[src/rtl/microseq_if.sv]
// Next-address control bundle between the pipeline register and the microsequencer.
// MICROSEQ_PERF_EN adds the instr_cycles performance counter output.
interface microseq_if #(
  parameter int ADDR_W = 11,
  parameter int COND_W = 8
);
  localparam int SEL_W = (COND_W > 1) ? $clog2(COND_W) : 1;

  logic [3:0]        op;
  logic [ADDR_W-1:0] din;
  logic [ADDR_W-1:0] rin;
  logic [ADDR_W-1:0] orin;
  logic [COND_W-1:0] conds;
  logic [SEL_W-1:0]  cond_sel;
  logic              cond_pol;
  logic              hold;
  logic [ADDR_W-1:0] y;
  logic              stk_err;
`ifdef MICROSEQ_PERF_EN
  logic [31:0]       instr_cycles;
`endif

  modport master (
    output op, din, rin, orin, conds, cond_sel, cond_pol, hold,
`ifdef MICROSEQ_PERF_EN
    input  instr_cycles,
`endif
    input  y, stk_err
  );

  modport slave (
    input  op, din, rin, orin, conds, cond_sel, cond_pol, hold,
`ifdef MICROSEQ_PERF_EN
    output instr_cycles,
`endif
    output y, stk_err
  );
endinterface

[src/rtl/microseq_ctl.sv]
// Microprogram sequencer: produces the CodeROM address each cycle from opcode, condition,
// subroutine stack, loop counter and address register. MICROSEQ_PERF_EN adds instr_cycles.
module microseq_ctl #(
  parameter int              ADDR_W      = 11,
  parameter int              STACK_DEPTH = 4,
  parameter int              COND_W      = 8,
  parameter logic [ADDR_W-1:0] RESET_ADDR = '0,
  parameter logic [ADDR_W-1:0] FETCH_ADDR = 11'h101
) (
  input  logic       clock,
  input  logic       reset,
  microseq_if.slave  bus
);
  localparam int SP_W  = $clog2(STACK_DEPTH + 1);
  localparam int IDX_W = (STACK_DEPTH > 1) ? $clog2(STACK_DEPTH) : 1;

  typedef enum logic [3:0] {
    OP_CONT  = 4'd0,
    OP_JMP   = 4'd1,
    OP_CJMP  = 4'd2,
    OP_CALL  = 4'd3,
    OP_RET   = 4'd4,
    OP_LDCNT = 4'd5,
    OP_LOOP  = 4'd6,
    OP_JREG  = 4'd7,
    OP_LDAR  = 4'd8,
    OP_CJREG = 4'd9
  } op_e;

  logic [ADDR_W-1:0] upc, cnt, ar, y_last;
  logic [SP_W-1:0]   sp;
  logic              stk_err;
  logic [ADDR_W-1:0] stack [STACK_DEPTH];

  logic              c;
  logic [ADDR_W-1:0] sel, y_new;
  logic              do_push, do_pop, stk_fault, cnt_ld, cnt_dec, ar_ld;
  logic [IDX_W-1:0]  push_idx, top_idx;

  assign push_idx = IDX_W'(sp);
  assign top_idx  = IDX_W'(sp - 1'b1);

  always_comb begin
    c         = bus.conds[bus.cond_sel] ^ bus.cond_pol;
    sel       = upc;
    do_push   = 1'b0;
    do_pop    = 1'b0;
    stk_fault = 1'b0;
    cnt_ld    = 1'b0;
    cnt_dec   = 1'b0;
    ar_ld     = 1'b0;
    case (op_e'(bus.op))
      OP_JMP:   sel = bus.din;
      OP_CJMP:  if (c) sel = bus.din;
      OP_CALL: begin
        if (c) begin
          sel = bus.din;
          // A full stack still takes the jump; only the return address is lost.
          if (sp == SP_W'(STACK_DEPTH)) stk_fault = 1'b1;
          else                          do_push   = 1'b1;
        end
      end
      OP_RET: begin
        if (c) begin
          if (sp == '0) begin
            sel       = RESET_ADDR;
            stk_fault = 1'b1;
          end else begin
            sel    = stack[top_idx];
            do_pop = 1'b1;
          end
        end
      end
      OP_LDCNT: cnt_ld = 1'b1;
      OP_LOOP: begin
        if (cnt != '0) begin
          sel     = bus.din;
          cnt_dec = 1'b1;
        end
      end
      OP_JREG:  sel = ar;
      OP_LDAR:  ar_ld = 1'b1;
      OP_CJREG: if (c) sel = ar;
      default:  sel = upc;
    endcase
    y_new = sel | bus.orin;
  end

  // hold replays the previous address verbatim, without re-applying orin
  assign bus.y       = reset ? RESET_ADDR : (bus.hold ? y_last : y_new);
  assign bus.stk_err = stk_err;

  always_ff @(posedge clock or posedge reset) begin
    if (reset) begin
      upc     <= RESET_ADDR + 1'b1;
      sp      <= '0;
      cnt     <= '0;
      ar      <= '0;
      y_last  <= RESET_ADDR;
      stk_err <= 1'b0;
    end else if (!bus.hold) begin
      upc    <= y_new + 1'b1;
      y_last <= y_new;
      if (do_push)   sp      <= sp + 1'b1;
      if (do_pop)    sp      <= sp - 1'b1;
      if (stk_fault) stk_err <= 1'b1;
      if (cnt_ld)    cnt     <= bus.din;
      if (cnt_dec)   cnt     <= cnt - 1'b1;
      if (ar_ld)     ar      <= bus.rin;
    end
  end

  // Stack storage carries no reset; sp alone defines which entries are live.
  always_ff @(posedge clock) begin
    if (!reset && !bus.hold && do_push) stack[push_idx] <= upc;
  end

`ifdef MICROSEQ_PERF_EN
  logic [31:0] instr_cycles;

  always_ff @(posedge clock or posedge reset) begin
    if (reset)                     instr_cycles <= '0;
    else if (!bus.hold) begin
      if (y_new == FETCH_ADDR)     instr_cycles <= 32'd1;
      else                         instr_cycles <= instr_cycles + 32'd1;
    end
  end

  assign bus.instr_cycles = instr_cycles;
`endif
endmodule
[src/flat_wrapper.sv]
// flat-port wrapper written by rule: the top's interface ports become plain ports
module microseq_ctl_flat 
#(
  parameter int              ADDR_W      = 11,
  parameter int              STACK_DEPTH = 4,
  parameter int              COND_W      = 8,
  parameter logic [ADDR_W-1:0] RESET_ADDR = '0,
  parameter logic [ADDR_W-1:0] FETCH_ADDR = 11'h101
)
  (clock, reset, bus_op, bus_din, bus_rin, bus_orin, bus_conds, bus_cond_sel, bus_cond_pol, bus_hold, bus_y, bus_stk_err);
  microseq_if #(.ADDR_W(ADDR_W), .COND_W(COND_W)) bus_i ();
  input  logic clock;
  input  logic reset;
  input wire logic [$bits(bus_i.op)-1:0] bus_op;
  input wire logic [$bits(bus_i.din)-1:0] bus_din;
  input wire logic [$bits(bus_i.rin)-1:0] bus_rin;
  input wire logic [$bits(bus_i.orin)-1:0] bus_orin;
  input wire logic [$bits(bus_i.conds)-1:0] bus_conds;
  input wire logic [$bits(bus_i.cond_sel)-1:0] bus_cond_sel;
  input wire logic [$bits(bus_i.cond_pol)-1:0] bus_cond_pol;
  input wire logic [$bits(bus_i.hold)-1:0] bus_hold;
  output wire logic [$bits(bus_i.y)-1:0] bus_y;
  output wire logic [$bits(bus_i.stk_err)-1:0] bus_stk_err;
  assign bus_i.op = bus_op;
  assign bus_i.din = bus_din;
  assign bus_i.rin = bus_rin;
  assign bus_i.orin = bus_orin;
  assign bus_i.conds = bus_conds;
  assign bus_i.cond_sel = bus_cond_sel;
  assign bus_i.cond_pol = bus_cond_pol;
  assign bus_i.hold = bus_hold;
  assign bus_y = bus_i.y;
  assign bus_stk_err = bus_i.stk_err;
  microseq_ctl #(.ADDR_W(ADDR_W), .STACK_DEPTH(STACK_DEPTH), .COND_W(COND_W), .RESET_ADDR(RESET_ADDR), .FETCH_ADDR(FETCH_ADDR)) u_core (.clock(clock), .reset(reset), .bus(bus_i));
endmodule
[config.mk]
export PLATFORM = asap7
export DESIGN_NAME = microseq_ctl_flat
export DESIGN_NICKNAME = d
export VERILOG_FILES = /design/src/rtl/microseq_if.sv /design/src/rtl/microseq_ctl.sv /design/src/flat_wrapper.sv
export SDC_FILE = /design/constraint.sdc
export NUM_CORES = 1
export LEC_CHECK = 0
export ABC_AREA = 0
export BUFFER_PORTS_ARGS = -buffer_cell BUFx4_ASAP7_75t_R
export CORE_UTILIZATION = 40
export CORNER = WC
export DETAILED_ROUTE_END_ITERATION = 12
export PLACE_DENSITY = 0.6
export SYNTH_ARGS = -nofsm -noshare
export SYNTH_HDL_FRONTEND = slang
export SYNTH_SLANG_ARGS = --single-unit
[constraint.sdc]
# times in ps, capacitances in fF
create_clock -name clock -period 1110 [get_ports clock]
set_clock_uncertainty 20 [all_clocks]
set_input_delay 222 -clock clock [delete_from_list [all_inputs] [get_ports clock]]
set_output_delay 222 -clock clock [all_outputs]
set_load 2 [all_outputs]
==> Yosys cells after proc, flatten, opt, wreduce, memory -nomap -nowiden <==
Memories as Yosys holds them, arrays and structs flattened.
Cells that the tools add are included.
{ "word_totals": {"regBits": 48, "ramBits": 44, "in_bits": 52, "output_inout_bits": 12, "elab_cells": 69, "mem_count": 1} }
{ "op_classes": {"n_addsub": 4, "order_cmp": 1, "n_eq_ne": 10, "muxes": 31, "bitwise_logic": 3, "n_reduce_logical": 13} }
{ "mem_list": {"columns": ["memory", "words", "word_bits", "rd", "rd_clocked_by_memory_dff", "write_ports", "line", "text"], "rows": [
  ["u_core.stack", 4, 11, 1, 0, 1, "microseq_ctl.sv:33", "logic [ADDR_W-1:0] stack [STACK_DEPTH];"]
]} }
{ "op_table": {"columns": ["cell", "n"], "rows": [
  ["$mux W11", 9],
  ["$pmux W11 S6", 1],
  ["$mux W1", 17],
  ["$eq A4 B3 Y1 const B", 4],
  ["$add A11 B1 Y11 const B", 1],
  ["$or A11 B11 Y11", 1],
  ["$reduce_bool A11 Y1", 1],
  ["$sub A11 B1 Y11 const B", 1],
  ["$eq A4 B2 Y1 const B", 2],
  ["$eq A4 B4 Y1 const B", 2],
  ["$reduce_and A2 Y1", 4],
  ["$mux W3", 2],
  ["$eq A4 B1 Y1 const B", 1],
  ["$lt A3 B4 Y1 const B", 1],
  ["$reduce_bool A2 Y1", 2],
  ["$add A3 B1 Y3 const B", 1],
  ["$bmux W1 S3", 1],
  ["$eq A3 B3 Y1 const B", 1],
  ["$logic_not A3 Y1", 1],
  ["$sub A3 B1 Y3 const B", 1],
  ["$logic_and A1 B1 Y1", 2],
  ["$logic_not A1 Y1", 2],
  ["$pmux W1 S2", 1],
  ["$reduce_or A2 Y1", 1],
  ["2 further kinds", 2]
]} }

==> Depth between registers and ports, before layout <==
Gate-level depths: netlist (run 1).
{ "depth": {"ltp_word": 8, "mapped_depth": 13, "mapped_depth_nobuf": 10} }

==> Worst setup path before layout (run 1) <==
OpenSTA, ideal clock, no wires.
{ "synth_timing": {"kind": "input -> output", "startpoint": "input bus_cond_sel[0]", "endpoint": "output bus_y[9]", "arrival_ps": 700.1, "required_ps": 868.0, "path_slack_ps": 167.9, "path_stages": 12, "path_buffers": 3, "path_cell_list": "BUFx6f -> NAND2x1 -> OA211x2 -> OR2x2 -> BUFx6f -> OR3x2 -> BUFx6f -> AND3x2 -> AO32x1 -> OR4x1 -> OA21x2 -> AND2x2"} }
{ "synth_between": {"elab_chain_cells": 8, "word_cells_on_any_way": 10, "classes_between": "mux: 8; bitwise: 2"} }
{ "synth_lines": {"columns": ["element", "line", "text"], "rows": [
  ["start: declaration", "flat_wrapper.sv:19", "input wire logic [$bits(bus_i.cond_sel)-1:0] bus_cond_sel;"],
  ["$bmux W1 S3 (*)", "microseq_ctl.sv:44", "c = bus.conds[bus.cond_sel] ^ bus.cond_pol;"],
  ["$mux W1 (not written as such) (*)", "microseq_ctl.sv:44", null],
  ["$xor A1 B1 Y1 (*)", "microseq_ctl.sv:44", null],
  ["$mux W11, on equally long branches", null, null],
  ["$pmux W11 S6 (*)", "microseq_ctl.sv:52", "case (op_e'(bus.op))"],
  ["$or A11 B11 Y11 (*)", "microseq_ctl.sv:86", "y_new = sel | bus.orin;"],
  ["$mux W11 (*)", null, null],
  ["$mux W11 (*)", "microseq_ctl.sv:90", "assign bus.y = reset ? RESET_ADDR : (bus.hold ? y_last : y_new);"],
  ["end: declaration", "flat_wrapper.sv:22", "output wire logic [$bits(bus_i.y)-1:0] bus_y;"]
]} }
Mark *: on every way between the ends. The rest lies on a longest branch, timed or not. The select of a mux whose other input is x is not followed.

==> Worst setup path in the final report (run 1) <==
{ "layout_timing": {"startpoint": "register u_core.sp[0]", "endpoint": "output bus_y[7]"} }
{ "layout_between": {"elab_chain_cells": 8, "word_cells_on_any_way": 9, "classes_between": "add/sub: 1; mux: 5; bitwise: 1; reduce/logical: 1; memory: 1"} }
{ "layout_lines": {"columns": ["element", "line", "text"], "rows": [
  ["start: declaration", "microseq_ctl.sv:31", "logic [SP_W-1:0] sp;"],
  ["start signal: assignment", "microseq_ctl.sv:104", "if (do_push) sp <= sp + 1'b1;"],
  ["start signal: assignment", "microseq_ctl.sv:105", "if (do_pop) sp <= sp - 1'b1;"],
  ["$sub A3 B1 Y3", "microseq_ctl.sv:41", "assign top_idx = IDX_W'(sp - 1'b1);"],
  ["$mem_v2 Z4 W11", null, null],
  ["$mux W11 (*)", "microseq_ctl.sv:65", "if (sp == '0) begin"],
  ["$mux W11 (*)", "microseq_ctl.sv:64", "if (c) begin"],
  ["$pmux W11 S6 (*)", "microseq_ctl.sv:52", null],
  ["$or A11 B11 Y11 (*)", "microseq_ctl.sv:86", null],
  ["$mux W11 (*)", null, null],
  ["$mux W11 (*)", "microseq_ctl.sv:90", null]
]} }
Mark *: on every way between the ends. The rest lies on a longest branch, timed or not.

==> impl_results.md, run 1 <==
* Final worst slack at slightly above 70 ps
* CTS tree: done
* CTS root buffer: BUFx4
* Final setup fails at 0
* Wire per inst at around 2.3 um
* Placed Cells at 863
* Lkg Pwr at 1050 nW
* Deepest level of the CTS H-tree at 3
* Hold WC Path Type: register to register
* Pwr dens at 2800 nW/um2
* Mapped cell area at 87.6 um2
* Vias/cell at between 7 and 8
* Non-filler cells, final at 879
* CTS Buf Count at 9
* Clock latency on the worst-skew pair at 101 ps
* Core area at 215 um2
* Pre-Repair DR Iteration Count at 4
* Synth warn at 1
* Gpl congestion at approximately 0.62
* Core Rows at 54
* Place WS at 79.1 ps
* Clk buf depth at 2
* CP endpoint: bus_y[7]
* Relative slew slack at 16.9%
* Total GRT Usage at 8.94%
* Max-cap violations at 0
* Post-Route WL at 2070 um
* Worst r2r src: u_core.sp[0]$_DFFE_PP0P_
* Mapped Cells at just under 700
* Largest net degree at the start of global routing at 43
* Via Count at 6717
* Initial Util at 40.7%
* Worst R2R Setup Slack at 322 ps
* Netlist cell types at 46
* Antenna Nets Post-Route at 0
* Worst Path Required at 868 ps
* Port Buffers at 63
* Max Clock Freq at 962 MHz
* Final Max Slew Viols at 0
* Gr ovfl total at 0
* Arr. time, crit path at 797 ps
* Most common cell after layout, fill and taps aside: NAND2x1
* #FFs+latches synth at 92
* # nets final at around 820
* Die outline height at 16.8 um
* Hpwl dp at 1590 um
* Final count of hold timing violations at 0
* RSZ-0062 raised after global routing: false
* Number of global-route vias before repair at 6057
* Nature of the critical path endpoint: output port
* Reg2reg end: u_core.upc[7]$_DFFE_PP0N_
* Clock sinks at 92
* Area grow syn2layout at 12.8%
* Crit path max fanout at 13
* Peak VDD IR at 920 uV
* Average size of a mapped cell at 0.128 um2
* Resize count post-CTS at 0
* Drt initial violations at 190
* CP Launch Point: u_core.sp[0]$_DFFE_PP0P_
* Clk slew on worst S/H paths at 47 ps
* Most frequent cells in the layout: 94 x NAND2x1, 80 x OA21x2, 72 x BUFx4, 58 x INVx1
* Die area at 282 um2
* Die width at 16.8 um
* Total Negative Setup Slacks at 0 ps
* Share of cells above drive strength 1 at a little over a third
* Number of diodes at 0
* Fraction of the cycle the final worst path needs at 93.6%
* Outcome: finished, final reports clean
* # hold bufs at CTS at 0
* Slew of the pin with the lowest slew margin at 266 ps
* Post-CTS Setup Inserts at 0
* Setup CP Type: register to output port
* DRC violations left at 0
* Crit path launch type: register
* Worst Reg-to-Reg Cells at 10
* Seq/Total Area, Yosys at 35.4%
* Tmin final at 1039 ps
* First-pass GRT wire length at 3210 um
* I/O pins at 64
[stage by stage]
| stage | utilization, % | total power, mW | instance area [um2] | hold WS [ps] |
|---|---|---|---|---|
| after floorplan | - | 0.206 | 89.6 | 54.5 |
| after global placement | 44.7 | 0.224 | 96.1 | 57.2 |
| after detailed placement | 44.7 | 0.225 | 96.1 | 58.7 |
| after CTS | 46.0 | 0.277 | 98.8 | 58.6 |
| after global routing | 46.0 | 0.286 | 98.8 | 60.5 |
| final | 46.0 | 0.276 | 98.8 | 57.2 |
[where the power goes]
part / internal, mW / switching [mW] / leakage (nW)
clock: 0.0238 / 0.0303 / 37.9
combinational: 0.0541 / 0.0531 / 745
sequential: 0.0985 / 0.0156 / 263
total: 0.176 / 0.0990 / 1050
[per-layer routing]
metal	global-route usage, %	routed length [um]	up-vias	share of wire (%)
M4	2.09	153	55	7.4
M2	21.2	832	3800	40
M1	-	-	2514	-
M3	18.2	1040	348	50
M6	0	0	0	0
M5	1.93	39	0	1.9
M7	0	0	-	0
[logic make-up (layout without fill, tap and decap cells)]
kind of cell / count (synthesis) / after routing / synth area share, %
other: 1 / 48 / 0.0500
flip-flops: 92 / 92 / 35.4
AND/OR/NAND/NOR: 244 / 244 / 25.5
buffers and inverters: 107 / 147 / 7.31
AO/OA/AOI/OAI: 230 / 230 / 29.9
XOR/XNOR: 10 / 10 / 1.83
[final cells by class]
type,count,area (um2)
fillers,1097,116
multi-input cells,484,50.1
flip-flops and latches,92,31.0
repair buffers,71,7.03
well taps,108,3.15
inverters,60,2.67
tie cells,48,2.10
clock buffers,11,1.53
clock inverters,5,1.21
[worst max-delay path: stages, from the launching register on]
cell         delay, ps
DFFASRHQNx1        154
INVx1               93
OA211x2             90
AO21x1              40
AO32x1              53
AND3x1              29
OR3x1               44
AO221x1             69
OA21x2              50
AND2x2              31
BUFx4               43
[Yosys cell counts (all sizes together)]
library cell,instances,area (um2)
XNOR2,5,0.802
AOI21,20,2.33
DFFHQN,44,12.8
OAI22,4,0.583
NAND3,2,0.452
AND2,40,3.50
DFFASRHQN,48,18.2
AO32,6,0.700
OR4,7,0.729
XOR2,5,0.802
AO222,2,0.350
AO211,2,0.467
OA21,80,8.16
OA31,1,0.219
AO22,5,0.671
OA222,1,0.175
OA221,1,0.233
INV,60,2.64
AOI221,2,0.408
OAI21,14,1.63
NAND2,94,8.22
TIEHI,1,0.0437
AO21,48,4.20
AO31,3,0.700
OR3,23,2.03
BUF,47,3.76
AND3,24,2.11
AND4,19,1.97
NOR2,15,1.31
AOI22,3,0.437
OR2,13,1.14
OR5,4,0.481
OA211,21,2.45
AO221,17,2.48
AND5,3,0.350
[flip-flops by register name (all words and copies together) (netlist names)]
signal	count
u_core.bus.stk_err	1
u_core.upc	11
u_core.sp	3
u_core.cnt	11
u_core.ar	11
u_core.y_last	11
u_core.stack	44
[worst min-delay path by stage]
| stage | start | end | cells past startpoint | slack [ps] |
|---|---|---|---|---|
| after detailed placement | u_core.stack[1][6]$_DFFE_PP_ | u_core.stack[1][6]$_DFFE_PP_ | 1 | 59 |
| after CTS | u_core.stack[1][6]$_DFFE_PP_ | u_core.stack[1][6]$_DFFE_PP_ | 1 | 59 |
| after global routing | u_core.y_last[0]$_DFF_PP0_ | u_core.y_last[0]$_DFF_PP0_ | 1 | 61 |
| final | u_core.stack[1][6]$_DFFE_PP_ | u_core.stack[1][6]$_DFFE_PP_ | 1 | 57 |
| after floorplan | u_core.stack[1][5]$_DFFE_PP_ | u_core.stack[1][5]$_DFFE_PP_ | 1 | 54 |
| after global placement | u_core.stack[1][5]$_DFFE_PP_ | u_core.stack[1][5]$_DFFE_PP_ | 1 | 57 |
(Power assumes the default switching activity.)
==> run 2, diff against run 1 <==
--- a/config.mk
+++ b/config.mk
@@ -11,6 +11,7 @@
 export CORNER = WC
 export DETAILED_ROUTE_END_ITERATION = 12
 export PLACE_DENSITY = 0.6
+export REMOVE_ABC_BUFFERS = 1
 export SYNTH_ARGS = -nofsm -noshare
 export SYNTH_HDL_FRONTEND = slang
 export SYNTH_SLANG_ARGS = --single-unit
==> impl_results.md, run 2 (synthesis results as in run 1) <==
* Outcome: finished, final reports clean
* Max Clock Freq at 946 MHz (-1.7%)
* CTS tree: done
* Largest Register: u_core.stack
* CP Launch Point: bus_cond_sel[2]
* Clk slew on worst S/H paths at 51 ps (+4 ps)
* Max-cap violations at 0 (unchanged)
* Register area at 31.0 um2 (unchanged)
* Tmin final at 1058 ps (+18.3 ps)
* RSZ-0062 raised after global routing: false
* CP max stage delay at 96 ps (-58 ps)
* Slew of the pin with the lowest slew margin at 263 ps (-3.07 ps)
* Nature of the critical path endpoint: output port
* Crit path max fanout at 13 (unchanged)
* Gpl congestion at 0.615 (-1.0%)
* Fraction of the cycle the final worst path needs at 95.3% (+1.6 points)
* Worst Path Required at 868 ps (about the same)
* Final worst slack at 52.5 ps (-18.3 ps)
* Number of diodes at 0 (unchanged)
* Largest net degree at the start of global routing at 43 (unchanged)
* Hold path start: u_core.y_last[0]$_DFF_PP0_
* Relative slew slack at 17.9% (+0.96 points)
* Post-CTS Setup Inserts at 0 (unchanged)
* Die area at 282 um2 (unchanged)
* Share of cells above drive strength 1 at 35.0% (-0.17 points)
* Post-Route WL at 2050 um (-0.97%)
* Total Negative Setup Slacks at 0 ps (unchanged)
* Fillcell total at 1106 (+0.82%)
* Hpwl dp at 1570 um (-1.3%)
* CTS Buf Count at 9 (unchanged)
* # hold bufs at CTS at 0 (unchanged)
* Lkg Pwr at 1040 nW (-0.91%)
* Drt initial violations at 202 (+6.3%)
* Resize count post-CTS at 0 (unchanged)
* # nets final at 816 (-0.24%)
* Total Power at 269 uW (-2.6%)
* M3 WL at 998 um (-3.9%)
* Die width at 16.8 um (unchanged)
* Crit path launch type: input port
* DRC violations left at 0 (unchanged)
* Worst r2r src: u_core.sp[1]$_DFFE_PP0P_
* Placed inst area at 96.0 um2 (-0.12%)
* Crit path max-delay family: compound AO/OA/AOI/OAI gates
* Setup CP Type: input port to output port
* Via Count at 6669 (-0.71%)
* Critical path buffers and inverters at 2 (unchanged)
* Area grow syn2layout at 12.2%
* Clk buf depth at 2 (unchanged)
* Core area at 215 um2 (unchanged)
* Hold WC Path Type: register to register
* CP max stage cell: AO21x1
* Deepest level of the CTS H-tree at 3 (unchanged)
* Port Buffers at 63 (unchanged)
* I/O pins at 64 (unchanged)
* Number of flip-flops under the largest register name at 44 (unchanged)
* Pre-Repair DR Iteration Count at 4 (unchanged)
* Final setup fails at 0 (unchanged)
* Clock latency on the worst-skew pair at 102 ps (about the same)
* Vias/cell at 7.60 (-0.49%)
* Part of the power in combinational logic at 40.1% (+1.0 points)
* Switch share at 37.3% (+1.5 points)
* Final Max Slew Viols at 0 (unchanged)
* Number of global-route vias before repair at 6086 (+0.48%)
* Die outline height at 16.8 um (unchanged)
* Pwr dens at 2740 nW/um2 (-2.1%)
* First-pass GRT wire length at 3150 um (-1.7%)
* Most frequent cells in the layout: 94 x NAND2x1, 80 x OA21x2, 72 x BUFx4, 58 x INVx1
* Arr. time, crit path at 816 ps (+18 ps)
* Cell internal pwr at 168 uW (-4.9%)
* Clk network pwr share at 17.6% (-2.0 points)
* Reg power frac at 42.3% (+0.9 points)
* Net load switching power at 100 uW (+1.5%)
* M2 Routed Length at 825 um (-0.84%)
* Place WS at 61.7 ps (-17.4 ps)
* Multi-input logic area at 50.1 um2 (unchanged)
* Wire per inst at 2.33 um (-0.74%)
* Post-route cell area at 98.3 um2 (-0.53%)
* Core Rows at 54 (unchanged)
* Peak VDD IR at 1140 uV (+24%)
* Crit path cell chain: BUFx4, AND2x2, OA211x2, NOR2x1, AO21x1, AND3x1, OR2x2, AO221x1, OA21x2, AND2x2, BUFx4
* CTS root buffer: BUFx4
* Clock sinks at 92 (unchanged)
* Total GRT Usage at 8.79% (-0.16 points)
* M4 WL at 165 um (+7.8%)
* Final count of hold timing violations at 0 (unchanged)
* Gr ovfl total at 0 (unchanged)
* Most common cell after layout, fill and taps aside: NAND2x1
* Antenna Nets Post-Route at 0 (unchanged)
* Initial Util at 40.7% (unchanged)
run 2: per-stage QoR:
stage | utilization, % | instances | hold WS [ps]
floorplan | - | 684 | 54.5
finish | 45.7 | 877 | 57.8
global route | 45.7 | 877 | 61.6
CTS | 45.7 | 877 | 58.1
global placement | 44.6 | 861 | 57.2
detailed placement | 44.6 | 861 | 58.2
run 2: power by group through the flow:
| stage | Clock (mW) | Sequential, mW | Combinational, mW |
|---|---|---|---|
| floorplan | 0 | 0.120 | 0.0803 |
| global placement | 0 | 0.117 | 0.106 |
| detailed placement | 0 | 0.117 | 0.107 |
| CTS | 0.0481 | 0.114 | 0.108 |
| global route | 0.0506 | 0.115 | 0.113 |
| finish | 0.0474 | 0.114 | 0.108 |
run 2: final timing paths:
check / endpoint / slack, ps / cells past startpoint
min: u_core.y_last[0]$_DFF_PP0_ / 58 / 1
min in group asynchronous: u_core.upc[10]$_DFFE_PP0N_ / 133 / 2
max: bus_y[7] / 52 / 11
max reg2reg: u_core.upc[7]$_DFFE_PP0N_ / 329 / 11
min reg2reg: u_core.y_last[0]$_DFF_PP0_ / 58 / 1
max in group asynchronous: u_core.ar[4]$_DFFE_PP0P_ / 754 / 3
run 2: final cells by class:
cell class	instances	share of cell area [%]
Multi-Input combinational cell	484	51.0
Sequential cell	92	31.6
Timing Repair Buffer	69	7.03
Tap cell	108	3.20
Inverter	60	2.71
Tie cell	48	2.14
Clock inverter	7	1.44
Clock buffer	9	0.935
run 2: per-layer routing:
layer / vias to the layer above / track usage [%] / part of all wire [%]
M6: 0 / 0 / 0
M3: 380 / 17.6 / 49
M7: - / 0 / 0
M1: 2511 / - / -
M2: 3719 / 20.5 / 40
M4: 59 / 2.70 / 8.1
M5: 0 / 2.12 / 2.7
==> run 3, diff against run 2 <==
--- a/config.mk
+++ b/config.mk
@@ -10,7 +10,6 @@
 export CORE_UTILIZATION = 40
 export CORNER = WC
 export DETAILED_ROUTE_END_ITERATION = 12
-export PLACE_DENSITY = 0.6
 export REMOVE_ABC_BUFFERS = 1
 export SYNTH_ARGS = -nofsm -noshare
 export SYNTH_HDL_FRONTEND = slang
==> constraint.sdc (replaced) <==
# times in ps, capacitances in fF
create_clock -name clock -period 1249 [get_ports clock]
set_clock_uncertainty 20 [all_clocks]
set_input_delay 249.8 -clock clock [delete_from_list [all_inputs] [get_ports clock]]
set_output_delay 249.8 -clock clock [all_outputs]
set_load 2 [all_outputs]
==> impl_results.md, run 3 (synthesis results as in run 1) <==
* Outcome: finished, final reports clean
* Nature of the critical path endpoint: output port
* Peak VDD IR at 1160 uV (+1.2%)
* Worst Reg-to-Reg Cells at 11 (unchanged)
* M2 Routed Length at 831 um (+0.73%)
* Hold path depth at 1 (unchanged)
* Gpl congestion at 0.635 (+3.2%)
* Max-cap violations at 0 (unchanged)
* Post-route cell area at 98.1 um2 (-0.19%)
* WHS at 58.0 ps (+0.195 ps)
* Via Count at 6692 (+0.34%)
* Most frequent cells in the layout: 94 x NAND2x1, 80 x OA21x2, 72 x BUFx4, 58 x INVx1
* # nets final at 816 (unchanged)
* Die outline height at 16.8 um (unchanged)
* Post-Route WL at 2060 um (+0.64%)
* Most common cell after layout, fill and taps aside: NAND2x1
* Clk slew on worst S/H paths at 45 ps (-6 ps)
* Crit path max fanout at 13 (unchanged)
* I/O pins at 64 (unchanged)
* Relative slew slack at 26.3% (+8.4 points)
* Number of diodes at 0 (unchanged)
* Die area at 282 um2 (unchanged)
* Clk buf depth at 2 (unchanged)
* Area grow syn2layout at 12.0%
* Total Negative Setup Slacks at 0 ps (unchanged)
* First-pass GRT wire length at 3140 um (-0.35%)
* Placed Cells at 861 (unchanged)
* Final Max Slew Viols at 0 (unchanged)
* # hold bufs at CTS at 0 (unchanged)
* Total GRT Usage at 8.80% (+0.014 points)
* Placed inst area at 95.9 um2 (about the same)
* Arr. time, crit path at 838 ps (+23 ps)
* Core Rows at 54 (unchanged)
* Wire per inst at 2.35 um (+0.64%)
* Worst Path Required at 979 ps (+111 ps)
* Hold path start: u_core.stack[1][6]$_DFFE_PP_
* Crit path launch type: input port
* Share of cells above drive strength 1 at 35.0% (unchanged)
* Post-CTS Setup Inserts at 0 (unchanged)
* Final setup fails at 0 (unchanged)
* DRC violations left at 0 (unchanged)
* Die width at 16.8 um (unchanged)
* Pre-Repair DR Iteration Count at 4 (unchanged)
* Final count of hold timing violations at 0 (unchanged)
* Largest net degree at the start of global routing at 43 (unchanged)
* RSZ-0062 raised after global routing: false
* Hpwl dp at 1570 um (-0.16%)
* Register area at 31.0 um2 (unchanged)
* Deepest level of the CTS H-tree at 3 (unchanged)
* Drt initial violations at 178 (-12%)
* Worst r2r src: u_core.sp[1]$_DFFE_PP0P_
* M3 WL at 1000 um (+0.50%)
* Worst R2R Setup Slack at 462 ps (+133 ps)
* Port Buffers at 63 (unchanged)
* Slew of the pin with the lowest slew margin at 236 ps (-26.9 ps)
* Number of global-route vias before repair at 5926 (-2.6%)
* Fraction of the cycle the final worst path needs at between 80% and 90%
* Max Clock Freq at 903 MHz
* CTS root buffer: BUFx4
* Hold WC Path Type: register to register
* CTS tree: done
* Clock latency on the worst-skew pair at 101 ps (about the same)
* Setup CP Type: input port to output port
* Initial Util at 40.7% (unchanged)
* Pwr dens at 2480 nW/um2 (-9.5%)
* CTS Buf Count at 9 (unchanged)
* Antenna Nets Post-Route at 0 (unchanged)
* Multi-input logic area at 50.1 um2 (unchanged)
* Resize count post-CTS at 0 (unchanged)
* Core area at 215 um2 (unchanged)
* Vias/cell at 7.63 (+0.34%)
* Tmin final at 1108 ps
* Non-filler cells, final at 877 (unchanged)
* Gr ovfl total at 0 (unchanged)
* Fillcell total at 1124 (+1.6%)
* M4 WL at 171 um (+3.6%)
* Lkg Pwr at 1040 nW (+0.43%)
* Largest Register: u_core.stack
* Number of flip-flops under the largest register name at 44 (unchanged)
* Clock sinks at 92 (unchanged)
* CP Launch Point: bus_cond_sel[2]
* Reg2reg end: u_core.upc[7]$_DFFE_PP0N_
* Worst hold endpoint: u_core.stack[1][6]$_DFFE_PP_
## run 3: cell types whose count changed in the layout (fill, tap and decap cells not counted), sizes merged
cell     previous run  this run
CKINVDC             3         1
BUF                78        80
## run 3: cell type report
type	count	share of cell area [%]
Clock buffer	11	1.50
Tie cell	48	2.14
Multi-Input combinational cell	484	51.1
Clock inverter	5	0.713
Timing Repair Buffer	69	7.02
Tap cell	108	3.21
Sequential cell	92	31.6
Inverter	60	2.72
## run 3: how the worst max path moves through the flow
stage,endpoint,depth (start not counted),slack (ps)
after floorplan,bus_y[8],9,231
after global placement,bus_y[7],11,157
after detailed placement,bus_y[7],11,148
after CTS,bus_y[7],11,148
after global routing,bus_y[7],11,131
final,bus_y[7],11,141
## run 3: metal layers
layer  share of wire (%)  global-route usage, %  vias up
M1                     -                      -     2510
M2                    40                   21.1     3704
M3                    49                   17.5      421
M4                   8.3                   2.36       57
M5                   2.5                   1.84        0
M6                     0                      0        0
M7                     0                      0        -
## run 3: worst max-delay path: stages
cell and delay (ps):
BUFx4 39, AND2x2 31, OA211x2 60, NOR2x1 61, AO21x1 96, AND3x1 77
OR2x2 42, AO221x1 65, OA21x2 47, AND2x2 30, BUFx4 36
## run 3: stage by stage
step / utilization, % / setup slack, ps / total power, mW
after detailed placement: 44.6 / 148 / 0.199
final: 45.6 / 141 / 0.243
after CTS: 45.6 / 148 / 0.244
after global placement: 44.6 / 157 / 0.199
after global routing: 45.6 / 131 / 0.252
after floorplan: - / 231 / 0.178
## run 3: report_power, final
group	total, mW	switching (mW)	internal, mW
Sequential	0.101	0.0131	0.0875
Combinational	0.0964	0.0479	0.0477
Clock	0.0459	0.0262	0.0196
Total	0.243	0.0873	0.155
